## config.mk

```make
export PLATFORM = asap7
export DESIGN_NAME = apb_master_nslv
export DESIGN_NICKNAME = d
export VERILOG_FILES = /design/src/rtl/apb_pkg.sv /design/src/rtl/apb_slv_decode.sv /design/src/rtl/apb_master_nslv.sv
export SDC_FILE = /design/constraint.sdc
export NUM_CORES = 1
export LEC_CHECK = 0
export ABC_AREA = 1
export ABC_CLOCK_PERIOD_IN_PS = 310
export BUFFER_PORTS_ARGS = -buffer_cell BUFx4_ASAP7_75t_R
export CAP_MARGIN = 30
export CORE_UTILIZATION = 45
export CORNER = TC
export DETAILED_ROUTE_END_ITERATION = 16
export PLACE_DENSITY = 0.84
export REMOVE_ABC_BUFFERS = 1
export SYNTH_ARGS = -nofsm -noshare
export SYNTH_HDL_FRONTEND = slang
export SYNTH_SLANG_ARGS = --single-unit
```

## constraint.sdc

```tcl
# times in ps, capacitances in fF
create_clock -name PCLK -period 310 [get_ports PCLK]
set_clock_uncertainty 15 [all_clocks]
set_input_delay 15.5 -clock PCLK [delete_from_list [all_inputs] [get_ports PCLK]]
set_output_delay 15.5 -clock PCLK [all_outputs]
set_load 1 [all_outputs]
```

## src/rtl/apb_pkg.sv

```systemverilog
// rtl/apb_pkg.sv - FSM state encoding and default widths for the APB master
package apb_pkg;

    typedef enum logic [1:0] {
        IDLE   = 2'b00,
        SETUP  = 2'b01,
        ACCESS = 2'b10
    } apb_state_e;

    localparam int APB_ADDR_W  = 12;
    localparam int APB_DATA_W  = 32;
    localparam int APB_NUM_SLV = 4;
    localparam int APB_TIMEOUT = 16;

endpackage

```

## src/rtl/apb_slv_decode.sv

```systemverilog
// rtl/apb_slv_decode.sv - combinational address to one-hot slave select plus decode error
module apb_slv_decode
    import apb_pkg::*;
#(
    parameter int ADDR_W  = APB_ADDR_W,
    parameter int NUM_SLV = APB_NUM_SLV
) (
    input  logic [ADDR_W-1:0]  addr_i,
    output logic [NUM_SLV-1:0] sel_o,
    output logic               err_o
);

    localparam int IDX_W = (NUM_SLV > 1) ? $clog2(NUM_SLV) : 1;

    logic [IDX_W-1:0] idx;
    logic             unused_addr;

    // Only the top address bits pick the slave; the rest travel on PADDR.
    assign unused_addr = ^addr_i;

    generate
        if (NUM_SLV == 1) begin : g_single
            assign idx = '0;
        end else begin : g_multi
            assign idx = addr_i[ADDR_W-1 -: IDX_W];
        end
    endgenerate

    // Indices past the last slave (non power-of-two counts) select nobody.
    always_comb begin
        sel_o = '0;
        err_o = (int'(idx) >= NUM_SLV);
        for (int i = 0; i < NUM_SLV; i++) begin
            sel_o[i] = (int'(idx) == i);
        end
    end

endmodule

```

## src/rtl/apb_master_nslv.sv

```systemverilog
// rtl/apb_master_nslv.sv - APB master with N slave selects; APB_TIMEOUT_EN adds an ACCESS timeout
module apb_master_nslv
    import apb_pkg::*;
#(
    parameter int ADDR_W  = APB_ADDR_W,
    parameter int DATA_W  = APB_DATA_W,
    parameter int NUM_SLV = APB_NUM_SLV,
    parameter int TIMEOUT = APB_TIMEOUT
) (
    input  logic                      PCLK,
    input  logic                      PRST,
    input  logic                      cmd_valid,
    output logic                      cmd_ready,
    input  logic                      cmd_write,
    input  logic [ADDR_W-1:0]         cmd_addr,
    input  logic [DATA_W-1:0]         cmd_wdata,
    input  logic [DATA_W/8-1:0]       cmd_strb,
    output logic                      rsp_valid,
    output logic                      rsp_err,
    output logic [DATA_W-1:0]         rsp_rdata,
    output logic [NUM_SLV-1:0]        PSEL,
    output logic                      PENABLE,
    output logic                      PWRITE,
    output logic [ADDR_W-1:0]         PADDR,
    output logic [DATA_W-1:0]         PWDATA,
    output logic [DATA_W/8-1:0]       PSTRB,
    input  logic [NUM_SLV-1:0]        PREADY,
    input  logic [NUM_SLV-1:0]        PSLVERR,
    input  logic [NUM_SLV*DATA_W-1:0] PRDATA
);

    apb_state_e            state_q;
    logic [NUM_SLV-1:0]    psel_q;
    logic                  penable_q;
    logic                  pwrite_q;
    logic [ADDR_W-1:0]     paddr_q;
    logic [DATA_W-1:0]     pwdata_q;
    logic [DATA_W/8-1:0]   pstrb_q;
    logic                  rsp_valid_q;
    logic                  rsp_err_q;
    logic [DATA_W-1:0]     rsp_rdata_q;

    logic [NUM_SLV-1:0]    dec_sel;
    logic                  dec_err;
    logic                  accept;
    logic                  sel_ready;
    logic                  sel_err;
    logic [DATA_W-1:0]     sel_rdata;
    logic                  tmo_hit;

    apb_slv_decode #(
        .ADDR_W  (ADDR_W),
        .NUM_SLV (NUM_SLV)
    ) u_decode (
        .addr_i (cmd_addr),
        .sel_o  (dec_sel),
        .err_o  (dec_err)
    );

    assign cmd_ready = (state_q == IDLE) && PRST;
    assign accept    = cmd_valid && cmd_ready;

    // Observe only the slave whose PSEL is raised; the others are don't-care.
    always_comb begin
        sel_ready = 1'b0;
        sel_err   = 1'b0;
        sel_rdata = '0;
        for (int i = 0; i < NUM_SLV; i++) begin
            if (psel_q[i]) begin
                sel_ready = sel_ready | PREADY[i];
                sel_err   = sel_err   | PSLVERR[i];
                sel_rdata = sel_rdata | PRDATA[i*DATA_W +: DATA_W];
            end
        end
    end

`ifdef APB_TIMEOUT_EN
    localparam int TMO_W = $clog2(TIMEOUT + 1);

    logic [TMO_W-1:0] tmo_q;

    assign tmo_hit = (state_q == ACCESS) && !sel_ready && (tmo_q == TMO_W'(TIMEOUT - 1));

    // Count stalled ACCESS cycles, restarting on every SETUP.
    always_ff @(posedge PCLK or negedge PRST) begin
        if (!PRST) begin
            tmo_q <= '0;
        end else if (state_q == SETUP) begin
            tmo_q <= '0;
        end else if (state_q == ACCESS && !sel_ready) begin
            tmo_q <= tmo_q + 1'b1;
        end
    end
`else
    logic unused_timeout;

    assign tmo_hit        = 1'b0;
    assign unused_timeout = ^TIMEOUT;
`endif

    // Transfer FSM; every APB and response output is a register here.
    always_ff @(posedge PCLK or negedge PRST) begin
        if (!PRST) begin
            state_q     <= IDLE;
            psel_q      <= '0;
            penable_q   <= 1'b0;
            pwrite_q    <= 1'b0;
            paddr_q     <= '0;
            pwdata_q    <= '0;
            pstrb_q     <= '0;
            rsp_valid_q <= 1'b0;
            rsp_err_q   <= 1'b0;
            rsp_rdata_q <= '0;
        end else begin
            rsp_valid_q <= 1'b0;
            case (state_q)
                IDLE: begin
                    if (accept) begin
                        if (dec_err) begin
                            rsp_valid_q <= 1'b1;
                            rsp_err_q   <= 1'b1;
                            rsp_rdata_q <= '0;
                        end else begin
                            psel_q   <= dec_sel;
                            pwrite_q <= cmd_write;
                            paddr_q  <= cmd_addr;
                            pwdata_q <= cmd_write ? cmd_wdata : '0;
                            pstrb_q  <= cmd_write ? cmd_strb : '0;
                            state_q  <= SETUP;
                        end
                    end
                end
                SETUP: begin
                    penable_q <= 1'b1;
                    state_q   <= ACCESS;
                end
                ACCESS: begin
                    if (sel_ready || tmo_hit) begin
                        psel_q      <= '0;
                        penable_q   <= 1'b0;
                        rsp_valid_q <= 1'b1;
                        rsp_err_q   <= sel_ready ? sel_err : 1'b1;
                        rsp_rdata_q <= (sel_ready && !pwrite_q) ? sel_rdata : '0;
                        state_q     <= IDLE;
                    end
                end
                default: state_q <= IDLE;
            endcase
        end
    end

    assign PSEL      = psel_q;
    assign PENABLE   = penable_q;
    assign PWRITE    = pwrite_q;
    assign PADDR     = paddr_q;
    assign PWDATA    = pwdata_q;
    assign PSTRB     = pstrb_q;
    assign rsp_valid = rsp_valid_q;
    assign rsp_err   = rsp_err_q;
    assign rsp_rdata = rsp_rdata_q;

endmodule
```

==> results of run 1 <==
worst min-delay path: stages:
cell and delay (ps):
BUFx4_ASAP7_75t_R 22, AO22x1_ASAP7_75t_R 21, OAI21x1_ASAP7_75t_R 12, BUFx2_ASAP7_75t_R 19
OAI21x1_ASAP7_75t_R 8
power by group through the flow:
| stage | registers [uW] | logic (uW) | clock network, uW |
|---|---|---|---|
| 4_1_cts | 559 | 1370 | 193 |
| 3_3_place_gp | 566 | 1220 | 0 |
| 2_1_floorplan | 592 | 789 | 0 |
| 5_1_grt | 567 | 1610 | 205 |
| 6_report | 560 | 1550 | 192 |
| 3_5_place_dp | 569 | 1220 | 0 |
metal layers:
| metal | up-vias | part of all wire |
|---|---|---|
| M3 | 720 | 0.48 |
| M1 | 2922 | - |
| M7 | - | 0 |
| M5 | 0 | 0.043 |
| M6 | 0 | 0 |
| M2 | 4067 | 0.31 |
| M4 | 123 | 0.17 |
state kept, by name, indices dropped and copies added, names as in the netlist:
register / count
PWRITE: 1
PSEL: 4
rsp_rdata: 32
PADDR: 12
PENABLE: 1
rsp_err: 1
PWDATA: 32
PSTRB: 4
rsp_valid: 1
state_q: 2
cell families after synthesis:
| family | Yosys count |
|---|---|
| buf+inv | 131 |
| flops | 90 |
| compound gates | 191 |
| simple gates | 103 |
| other cells | 1 |
cell type report:
type                    instances  area [um^2]  share of cell area
repair buffers                594         51.9               0.390
well taps                      96         2.80              0.0210
tie cells                      90         3.94              0.0296
flip-flops and latches         90         34.1               0.256
multi-input cells             294         34.4               0.259
inverters                      95         4.27              0.0321
clock buffers                  12         1.24             0.00931
clock inverters                 4        0.321             0.00241
how the worst max path moves through the flow:
stage | start | end | slack (ps) | cells past startpoint
detailed placement | state_q[0]$_DFFE_PN0P_ | PSEL[1]$_DFFE_PN0P_ | 54 | 6
floorplan | PSEL[1]$_DFFE_PN0P_ | PENABLE$_DFFE_PN0P_ | -390 | 5
finish | PSEL[2]$_DFFE_PN0P_ | rsp_rdata[28]$_DFFE_PN0P_ | 7 | 8
global route | PSEL[3]$_DFFE_PN0P_ | rsp_rdata[9]$_DFFE_PN0P_ | 2 | 8
CTS | PSEL[2]$_DFFE_PN0P_ | rsp_rdata[5]$_DFFE_PN0P_ | 20 | 8
global placement | PSEL[0]$_DFFE_PN0P_ | PSEL[0]$_DFFE_PN0P_ | 56 | 6
per-stage QoR:
stage | total power, uW | TNS (ps) | setup WS, ps
CTS | 2120 | 0 | 19.7
floorplan | 1380 | -13765 | -390
finish | 2300 | 0 | 6.95
global placement | 1780 | 0 | 55.6
detailed placement | 1790 | 0 | 53.6
global route | 2390 | 0 | 1.86
synthesized netlist by cell type (all sizes together):
master     number  area, um^2
AO21           51        4.91
OAI21          70        8.16
OAI22           1       0.146
AOI21           1       0.117
AO22           66        8.66
TIEHI           1      0.0437
INV            95        4.27
NAND2          41        5.92
NOR2            5       0.437
AND2           37        3.24
AOI22           2       0.292
BUF            36        4.18
DFFASRHQN      90        34.1
NAND3           4        1.04
AND3           16        1.52
==> reports/summary.md, run 1 <==
The run finished with clean final reports. The endpoint identified for the worst register-to-register timing path is rsp_rdata[28]$_DFFE_PN0P_. The critical path contains buffers and inverters numbering 5 combined. The run gives 0 as the number of nets still failing antenna checks after routing. The tools report the count of endpoints failing hold in the final timing report as 0. The post-synthesis sequential area ratio is 0.443, and the vias per cell is 6.14. The number of cells on the worst hold path works out to 5. The number of buffers inserted by post-CTS setup repair is 0. The aggregate routed wire length is 2.44 mm, and the antenna diode count is 0. The clock drives 90 sinks. The critical path's top delay family is buffers and inverters. From bottom edge to top edge, the die measures 15.1 um. Type of the tightest min-delay check: input pin to register. Input and output buffers added on the ports amount to 276. The via count of the first global-routing pass was 7065; the number of placement rows was 48. Global routing finished with a remaining overflow of 0.

The HPWL reported at the end of detailed placement was 1.54 mm; the pin count of the biggest net entering global routing was 91. The run gives 3.59 mm as the wire length of the first global-routing pass. For the worst setup path, the data arrival time is 337 ps. The number of H-tree levels came out at 3.

The main combinational cell family by area after synthesis was compound AO/OA/AOI/OAI gates. Setup repair after global routing left no endpoint under its margin. Relative to the synthesized area, the layout overhead comes to 72.7%. The startpoint identified for the worst register-to-register timing path is PSEL[2]$_DFFE_PN0P_. The number of distinct library cell variants in the gate-level netlist after synthesis is 26, and the largest fanout on the critical path is 34.

TritonCTS built the clock tree. The number of storage elements in the synthesis netlist was 90; the die footprint was 228 um^2. The initial cell density of the core was 0.457; the cell internal power dissipation was 1430 uW. Share of power burned in the clock network: 0.084.

The startpoint identified for the worst hold timing path is PRDATA[49]. The average instance area after synthesis was 0.149 um^2. The relative contribution of sequential cells to total power was 0.243; the number of cells on the worst reg-to-reg path was 8. TritonCTS created 9 clock buffers. The M2 track demand over resource came out at 0.261. The clock period minus final worst setup slack is 303 ps, and the total length of routed M4 wires is 417 um. Leakage power: 0.114 uW.

Summed over all nets, the switching power comes to 870 uW. The wire length per cell after detailed routing was 1.91 um. The logs give 0.123 for the total global routing track utilization and 516 for the gate count after technology mapping. The setup check on the worst reg-to-reg path leaves a slack of 7 ps. The destination of the worst hold path was rsp_rdata[17]$_DFFE_PN0P_.

For the global-route M3 utilization, the log shows 0.239. Remaining design rule violation count: 0. The count of vias placed by the detailed router came out at 7832. The tools report the hold buffer count at cts as 197. The tools report the reported max-cap violation count as 0.

After synthesis the cells add up to 77.1 um^2. For the worst setup path, the data required time is 344 ps. M4 usage in global routing: 0.0677. The critical path goes through INVx1 -> BUFx6f -> AO22x1 -> BUFx2 -> OAI21x1 -> BUFx2 -> OAI21x1 -> BUFx2.

At the end of routability-driven placement, the weighted congestion stood at 0.564. The power per standard cell area was 17300 nW/um^2; the share of final-layout standard cells stronger than drive strength 1 was 0.617. The slowest stage of the critical path belongs to the cell DFFASRHQNx1_ASAP7_75t_R. For this run, the slowest stage of the critical path takes 68 ps. The xor-xnor portion of the synthesized cell area works out to 0. The number of I/O pins was 277; the M2 wire length was 754 um. The insertion delay of the later-clocked pin in the worst-skew pair was 66 ps; the number of warnings issued by yosys was 1.

For the logic gate share of total power, the log shows 0.673. Most repeated library cell on the critical path: BUFx2_ASAP7_75t_R. The simple-gate share of the synthesized area works out to 0.158. Leaving out fill and tap cells, the most frequent cells in the layout are BUFx2_ASAP7_75t_R, BUFx4_ASAP7_75t_R, DFFASRHQNx1_ASAP7_75t_R, TIEHIx1_ASAP7_75t_R, INVx1_ASAP7_75t_R. In this run, the number of DRC markers left after iteration 0 of detailed routing was 139. STA classifies the critical path startpoint as a register. The switching share of power is 0.378. Once layout is complete, the cells apart from fillers number 1275. Fill cells in the final layout number 666. Type of element capturing the critical path: a register. Most used routing layer: M2. In this run the standard cell core region covers 169 um^2. The logs give 0.00502 V for the maximum VDD drop and 109 um^2 for the post-detailed-placement cell area. The clock passes through at most 2 buffers. The run gives 0.789 as the share of the core filled with cells in the final layout. The commonest non-fill, non-tap cell in the layout was BUFx2_ASAP7_75t_R. The post-route cell area came out at 133 um^2. The number of gates resized after CTS was 0.

The transition time of the tightest slew-check pin is 163 ps, and the relative max-transition margin is 0.492. The worst setup path is of the register to register kind. Portion of the clock cycle consumed by the worst path in the final layout: 0.978.

Setup violations remaining at the end of the flow were counted as 0. The adder-cell share of the synthesized area is 0, and the M3 layer wire length in the routed design is 1.16 mm. At the end of the flow, the number of nets in the layout was 1362. The clock-pin slew on the worst setup and hold paths was 27 ps; the worst hold slack was 1.85 ps. The number of placed cells counting well taps came out at 954.

Derived from the worst setup path, the maximum achievable clock frequency is 3300 MHz. The run gives 3 as the first-pass detailed-route iteration total. The total count of max-transition violations in the final report came out at 0.

Fraction of the mapped netlist area in compound gates: 0.289. The width of the die was 15.1 um. CTS placed an instance of BUFx4_ASAP7_75t_R at the clock tree root.
Power figures use the tool's default switching activity.
==> inputs of run 2 (changes only) <==
--- a/config.mk
+++ b/config.mk
@@ -12,8 +12,10 @@
 export CORE_UTILIZATION = 45
 export CORNER = TC
 export DETAILED_ROUTE_END_ITERATION = 16
-export PLACE_DENSITY = 0.84
+export PLACE_DENSITY = 0.83
 export REMOVE_ABC_BUFFERS = 1
 export SYNTH_ARGS = -nofsm -noshare
 export SYNTH_HDL_FRONTEND = slang
+export SYNTH_HIERARCHICAL = 1
+export SYNTH_MINIMUM_KEEP_SIZE = 0
 export SYNTH_SLANG_ARGS = --single-unit
==> run 2 against run 1 <==
- flip-flop and latch count stayed put
- die area is 8.0% higher
- critical path type unchanged
- non-clock buffer count is 1 higher
- total power is 11% lower
- clock-buffer cell count is 1 higher
- combinational power is 15% lower
- critical endpoint is now rsp_rdata[19]$_DFFE_PN0P_
==> reports/summary.md, run 2 <==
The run finished with clean final reports. The width of the die came out at 15.7 um (was 15.1 um). Number of input and output port buffers inserted: 276 (unchanged).

The fraction of the mapped netlist area in compound gates is 0.194 (was 0.289), and the flop-to-flop setup slack is 1 ps (was 7 ps). The simple-gate share of the synthesized area was 0.289 (was 0.158). For the number of placement rows, the log shows 50 (was 48). The run gives 0 (unchanged) as the aggregate global routing overflow. Transition time of the tightest slew-check pin: 254 ps (was 163 ps). The run gives 0 (unchanged) as the number of nets still failing antenna checks after routing. The destination of the worst hold path was rsp_rdata[0]$_DFFE_PN0P_ (was rsp_rdata[17]$_DFFE_PN0P_). Die footprint: 246 um^2 (was 228 um^2).

Vias per cell: 5.96 (was 6.14). The peak per-stage delay on the critical path is 73 ps (was 68 ps). The number of storage elements in the synthesis netlist was 90 (unchanged); the share of flip-flops with an asynchronous set or reset was 1.00 (unchanged). The final setup violation count is 0 (unchanged), and the data arrival at the endpoint of the critical path is 341 ps (was 337 ps). The average instance area after synthesis works out to 0.139 um^2 (was 0.149 um^2). The logs give 184 um^2 (was 169 um^2) for the placeable core area and 0 (unchanged) for the count of endpoints failing hold in the final timing report. The wire length per cell after detailed routing came out at 1.91 um (about the same). The run gives 90 (unchanged) as the sink count of the clock tree.

The most repeated library cell on the critical path is BUFx2_ASAP7_75t_R (unchanged). The power per standard cell area was 14400 nW/um^2 (was 17300 nW/um^2). The final RePlAce weighted congestion is 0.569 (was 0.564), and the insertion delay of the later-clocked pin in the worst-skew pair is 65 ps (was 66 ps). The tools report the buffer cell driving the clock tree root as BUFx4_ASAP7_75t_R (unchanged). The main combinational cell family by area after synthesis was simple AND/OR/NAND/NOR gates (was compound AO/OA/AOI/OAI gates). Start-to-end type of the worst setup path: register to register (unchanged). The HPWL reported at the end of detailed placement was 1.60 mm (was 1.54 mm). The tools report the startpoint type of the worst setup path as a register (unchanged). The adder-cell share of the synthesized area is 0 (unchanged).

Type of element capturing the critical path: a register (unchanged). For the M2 track demand over resource, the log shows 0.263 (was 0.261). The aggregate routed wire length is 2.61 mm (was 2.44 mm), and the post-synthesis sequential area ratio is 0.405 (was 0.443). The total standard cell area after synthesis came out at 84.1 um^2 (was 77.1 um^2).

The critical path's top delay family is buffers and inverters (unchanged). Commonest cells after routing, fill and taps aside: BUFx2_ASAP7_75t_R, BUFx4_ASAP7_75t_R, INVx1_ASAP7_75t_R, NAND2x1_ASAP7_75t_R (was BUFx2_ASAP7_75t_R, BUFx4_ASAP7_75t_R, DFFASRHQNx1_ASAP7_75t_R, TIEHIx1_ASAP7_75t_R, INVx1_ASAP7_75t_R). The tools report the share of the core filled with cells in the final layout as 0.773 (was 0.789). Required time reported for the critical path endpoint: 343 ps (was 344 ps).

Largest cells by area after synthesis: DFFASRHQNx1_ASAP7_75t_R, NAND3x1_ASAP7_75t_R, NAND2x1_ASAP7_75t_R (was DFFASRHQNx1_ASAP7_75t_R, AO22x1_ASAP7_75t_R, OAI21x1_ASAP7_75t_R). For the worst hold slack, the log shows 1.58 ps (was 1.85 ps). The run gives 0.00592 V (was 0.00502 V) as the maximum VDD drop. The via count of the first global-routing pass is 7706 (was 7065). The xor-xnor portion of the synthesized cell area was 0 (unchanged).

Cells along the critical path: INVx2 -> BUFx10 -> AOI22x1 -> BUFx2 -> NAND2x1 -> BUFx2 -> NAND3x1 -> BUFx2 -> NAND2x1 (was INVx1 -> BUFx6f -> AO22x1 -> BUFx2 -> OAI21x1 -> BUFx2 -> OAI21x1 -> BUFx2). The critical register-to-register path startpoint was PSEL[2]$_DFFE_PN0P_ (unchanged). The most used standard cell by instance count after synthesis was INVx1_ASAP7_75t_R.

The logs give 146 (was 139) for the number of violations reported at the end of detailed-routing iteration 0 and 0.0641 (was 0.0677) for the M4 usage in global routing. The logs give 0 (unchanged) for the remaining design rule violation count and 118 um^2 (was 109 um^2) for the post-detailed-placement cell area. The first-pass detailed-route iteration total was 4 (was 3).

The destination of the worst register-to-register timing path was rsp_rdata[19]$_DFFE_PN0P_ (was rsp_rdata[28]$_DFFE_PN0P_). Share of final-layout standard cells stronger than drive strength 1: 0.506 (was 0.617). Maximum count of clock buffers along a single path: 2 (unchanged). The peak clock frequency supported by timing was 3240 MHz (was 3300 MHz). The die outline height is 15.7 um (was 15.1 um), and the sum of buffers and inverters on the critical path is 5 (unchanged). The initial cell density of the core is 0.458 (was 0.457). Type of the tightest min-delay check: input pin to register (unchanged). The pin count of the biggest net entering global routing came out at 91 (unchanged). The gate count after technology mapping was 605 (was 516); the clock period minus final worst setup slack was 309 ps (was 303 ps).

The post-route cell area was 142 um^2 (was 133 um^2). For the total count of max-transition violations in the final report, the log shows 0 (unchanged). The largest fanout on the critical path was 35 (was 34); the number of fill cells in the layout was 792 (was 666).

The post-synthesis to final-layout area growth works out to 68.9% (was 72.7%). Number of cells on the worst reg-to-reg path: 9 (was 8). The run gives 277 (unchanged) as the number of I/O pins.

The number of stages on the worst setup path works out to 9 (was 8). Top cell type by total area after synthesis: DFFASRHQNx1_ASAP7_75t_R (unchanged). Startpoint of the tightest hold check path: PRDATA[32] (was PRDATA[49]). The share of the synthesized area in the top cell type works out to 0.405 (was 0.443).

Most frequent cells after synthesis: INVx1_ASAP7_75t_R, NAND2x1_ASAP7_75t_R, DFFASRHQNx1_ASAP7_75t_R, NAND3x1_ASAP7_75t_R, AOI22x1_ASAP7_75t_R (was DFFASRHQNx1_ASAP7_75t_R, INVx1_ASAP7_75t_R, OAI21x1_ASAP7_75t_R, AO22x1_ASAP7_75t_R, NAND2x2_ASAP7_75t_R). The commonest non-fill, non-tap cell in the layout is BUFx2_ASAP7_75t_R (unchanged). The most used routing layer was M2 (unchanged). The number of nets in the final layout was 1450 (was 1362).

The total global routing track utilization was 0.126 (was 0.123). The flip-flop cell with the highest count after synthesis was DFFASRHQNx1_ASAP7_75t_R (unchanged). The tools report the reported max-cap violation count as 0 (unchanged). The count of vias placed by the detailed router is 8150 (was 7832), and the leakage power is 0.120 uW (was 0.114 uW). The clock-pin slew on the worst setup and hold paths was 27 ps (about the same); the number of distinct library cell variants in the gate-level netlist after synthesis was 22 (was 26).

TritonCTS built the clock tree. The number of cells on the worst hold path is 6 (was 5). The relative max-transition margin is 0.207 (was 0.492). The portion of the clock cycle consumed by the worst path in the final layout is 0.996 (was 0.978), and the number of H-tree levels is 3 (unchanged). The run gives 3.93 mm (was 3.59 mm) as the wire length of the first global-routing pass. Antenna diode count: 0 (unchanged).

The library cell contributing the largest single delay on the critical path is DFFASRHQNx1_ASAP7_75t_R (unchanged). The global-route M3 utilization is 0.254 (was 0.239), and the number of warnings issued by yosys is 33 (was 1). The number of buffers created by CTS was 9 (unchanged).
run 2: changes by cell type in the layout (fill, tap and decap cells not counted), sizes merged, moves of 16 or more:
cell	change
AO21	-49
AND2	-32
OAI21	-27
INV	+41
AO22	-66
AND3	-16
NAND2	+84
AOI22	+64
NAND3	+68
run 2: tightest hold or removal path, stage by stage:
cell	delay [ps]
BUFx4_ASAP7_75t_R	22
AOI22x1_ASAP7_75t_R	10
NAND2x1_ASAP7_75t_R	9
BUFx2_ASAP7_75t_R	18
NAND3x1_ASAP7_75t_R	15
NAND2x1_ASAP7_75t_R	9
run 2: layout make-up:
class                      count  area (um^2)  area share
timing repair buffer         595         52.6       0.370
tie                           91         3.98      0.0280
inverter                     137         6.11      0.0430
multi-input combinational    338         40.7       0.286
clock buffer                  13         1.47      0.0104
clock inverter                 3        0.248     0.00174
sequential                    90         34.1       0.240
tap                          100         2.92      0.0205
run 2: worst max-delay path by stage:
stage                           endpoint                    from
5_1_grt             PADDR[4]$_DFFE_PN0P_  state_q[0]$_DFFE_PN0P_
4_1_cts             PADDR[5]$_DFFE_PN0P_  state_q[0]$_DFFE_PN0P_
3_3_place_gp    rsp_rdata[1]$_DFFE_PN0P_  state_q[1]$_DFFE_PN0P_
6_report       rsp_rdata[19]$_DFFE_PN0P_     PSEL[2]$_DFFE_PN0P_
3_5_place_dp      PWDATA[12]$_DFFE_PN0P_  state_q[0]$_DFFE_PN0P_
2_1_floorplan   rsp_rdata[0]$_DFFE_PN0P_     PSEL[1]$_DFFE_PN0P_
run 2: timing repair:
item / CTS / global route
setup buffers: 0 / 1
resized for setup: 0 / 5
endpoints found under the hold margin: 178 / 34
hold buffers: 215 / 89
setup endpoints to repair: 0 / 13
run 2: metal layers:
| layer | routed length, um | part of all wire |
|---|---|---|
| M4 | 393 | 0.15 |
| M5 | 98 | 0.038 |
| M7 | 0 | 0 |
| M2 | 817 | 0.31 |
| M3 | 1300 | 0.50 |
| M6 | 0 | 0 |
run 2: logic make-up (layout without fill, tap and decap cells):
logic type / count (synthesis) / count (layout)
AND/OR/NAND/NOR: 213 / 213
buffers and inverters: 175 / 748
AO/OA/AOI/OAI: 125 / 125
flip-flops: 90 / 90
other: 2 / 91
run 2: power by group:
part | internal, uW | switching, uW | total (uW)
clock network | 90.4 | 121 | 212
logic | 656 | 650 | 1310
registers | 468 | 54.0 | 522
run 2: through the flow:
stage / setup slack, ps / total power, uW / instances / setup TNS (ps)
4_1_cts: 5.41 / 1930 / 1277 / 0
2_1_floorplan: -175 / 1210 / 656 / -12408
5_1_grt: -1.05 / 2110 / 1367 / -4.80
3_5_place_dp: 25.1 / 1610 / 1046 / 0
6_report: 1.37 / 2040 / 1367 / 0
3_3_place_gp: 32.6 / 1600 / 1046 / 0
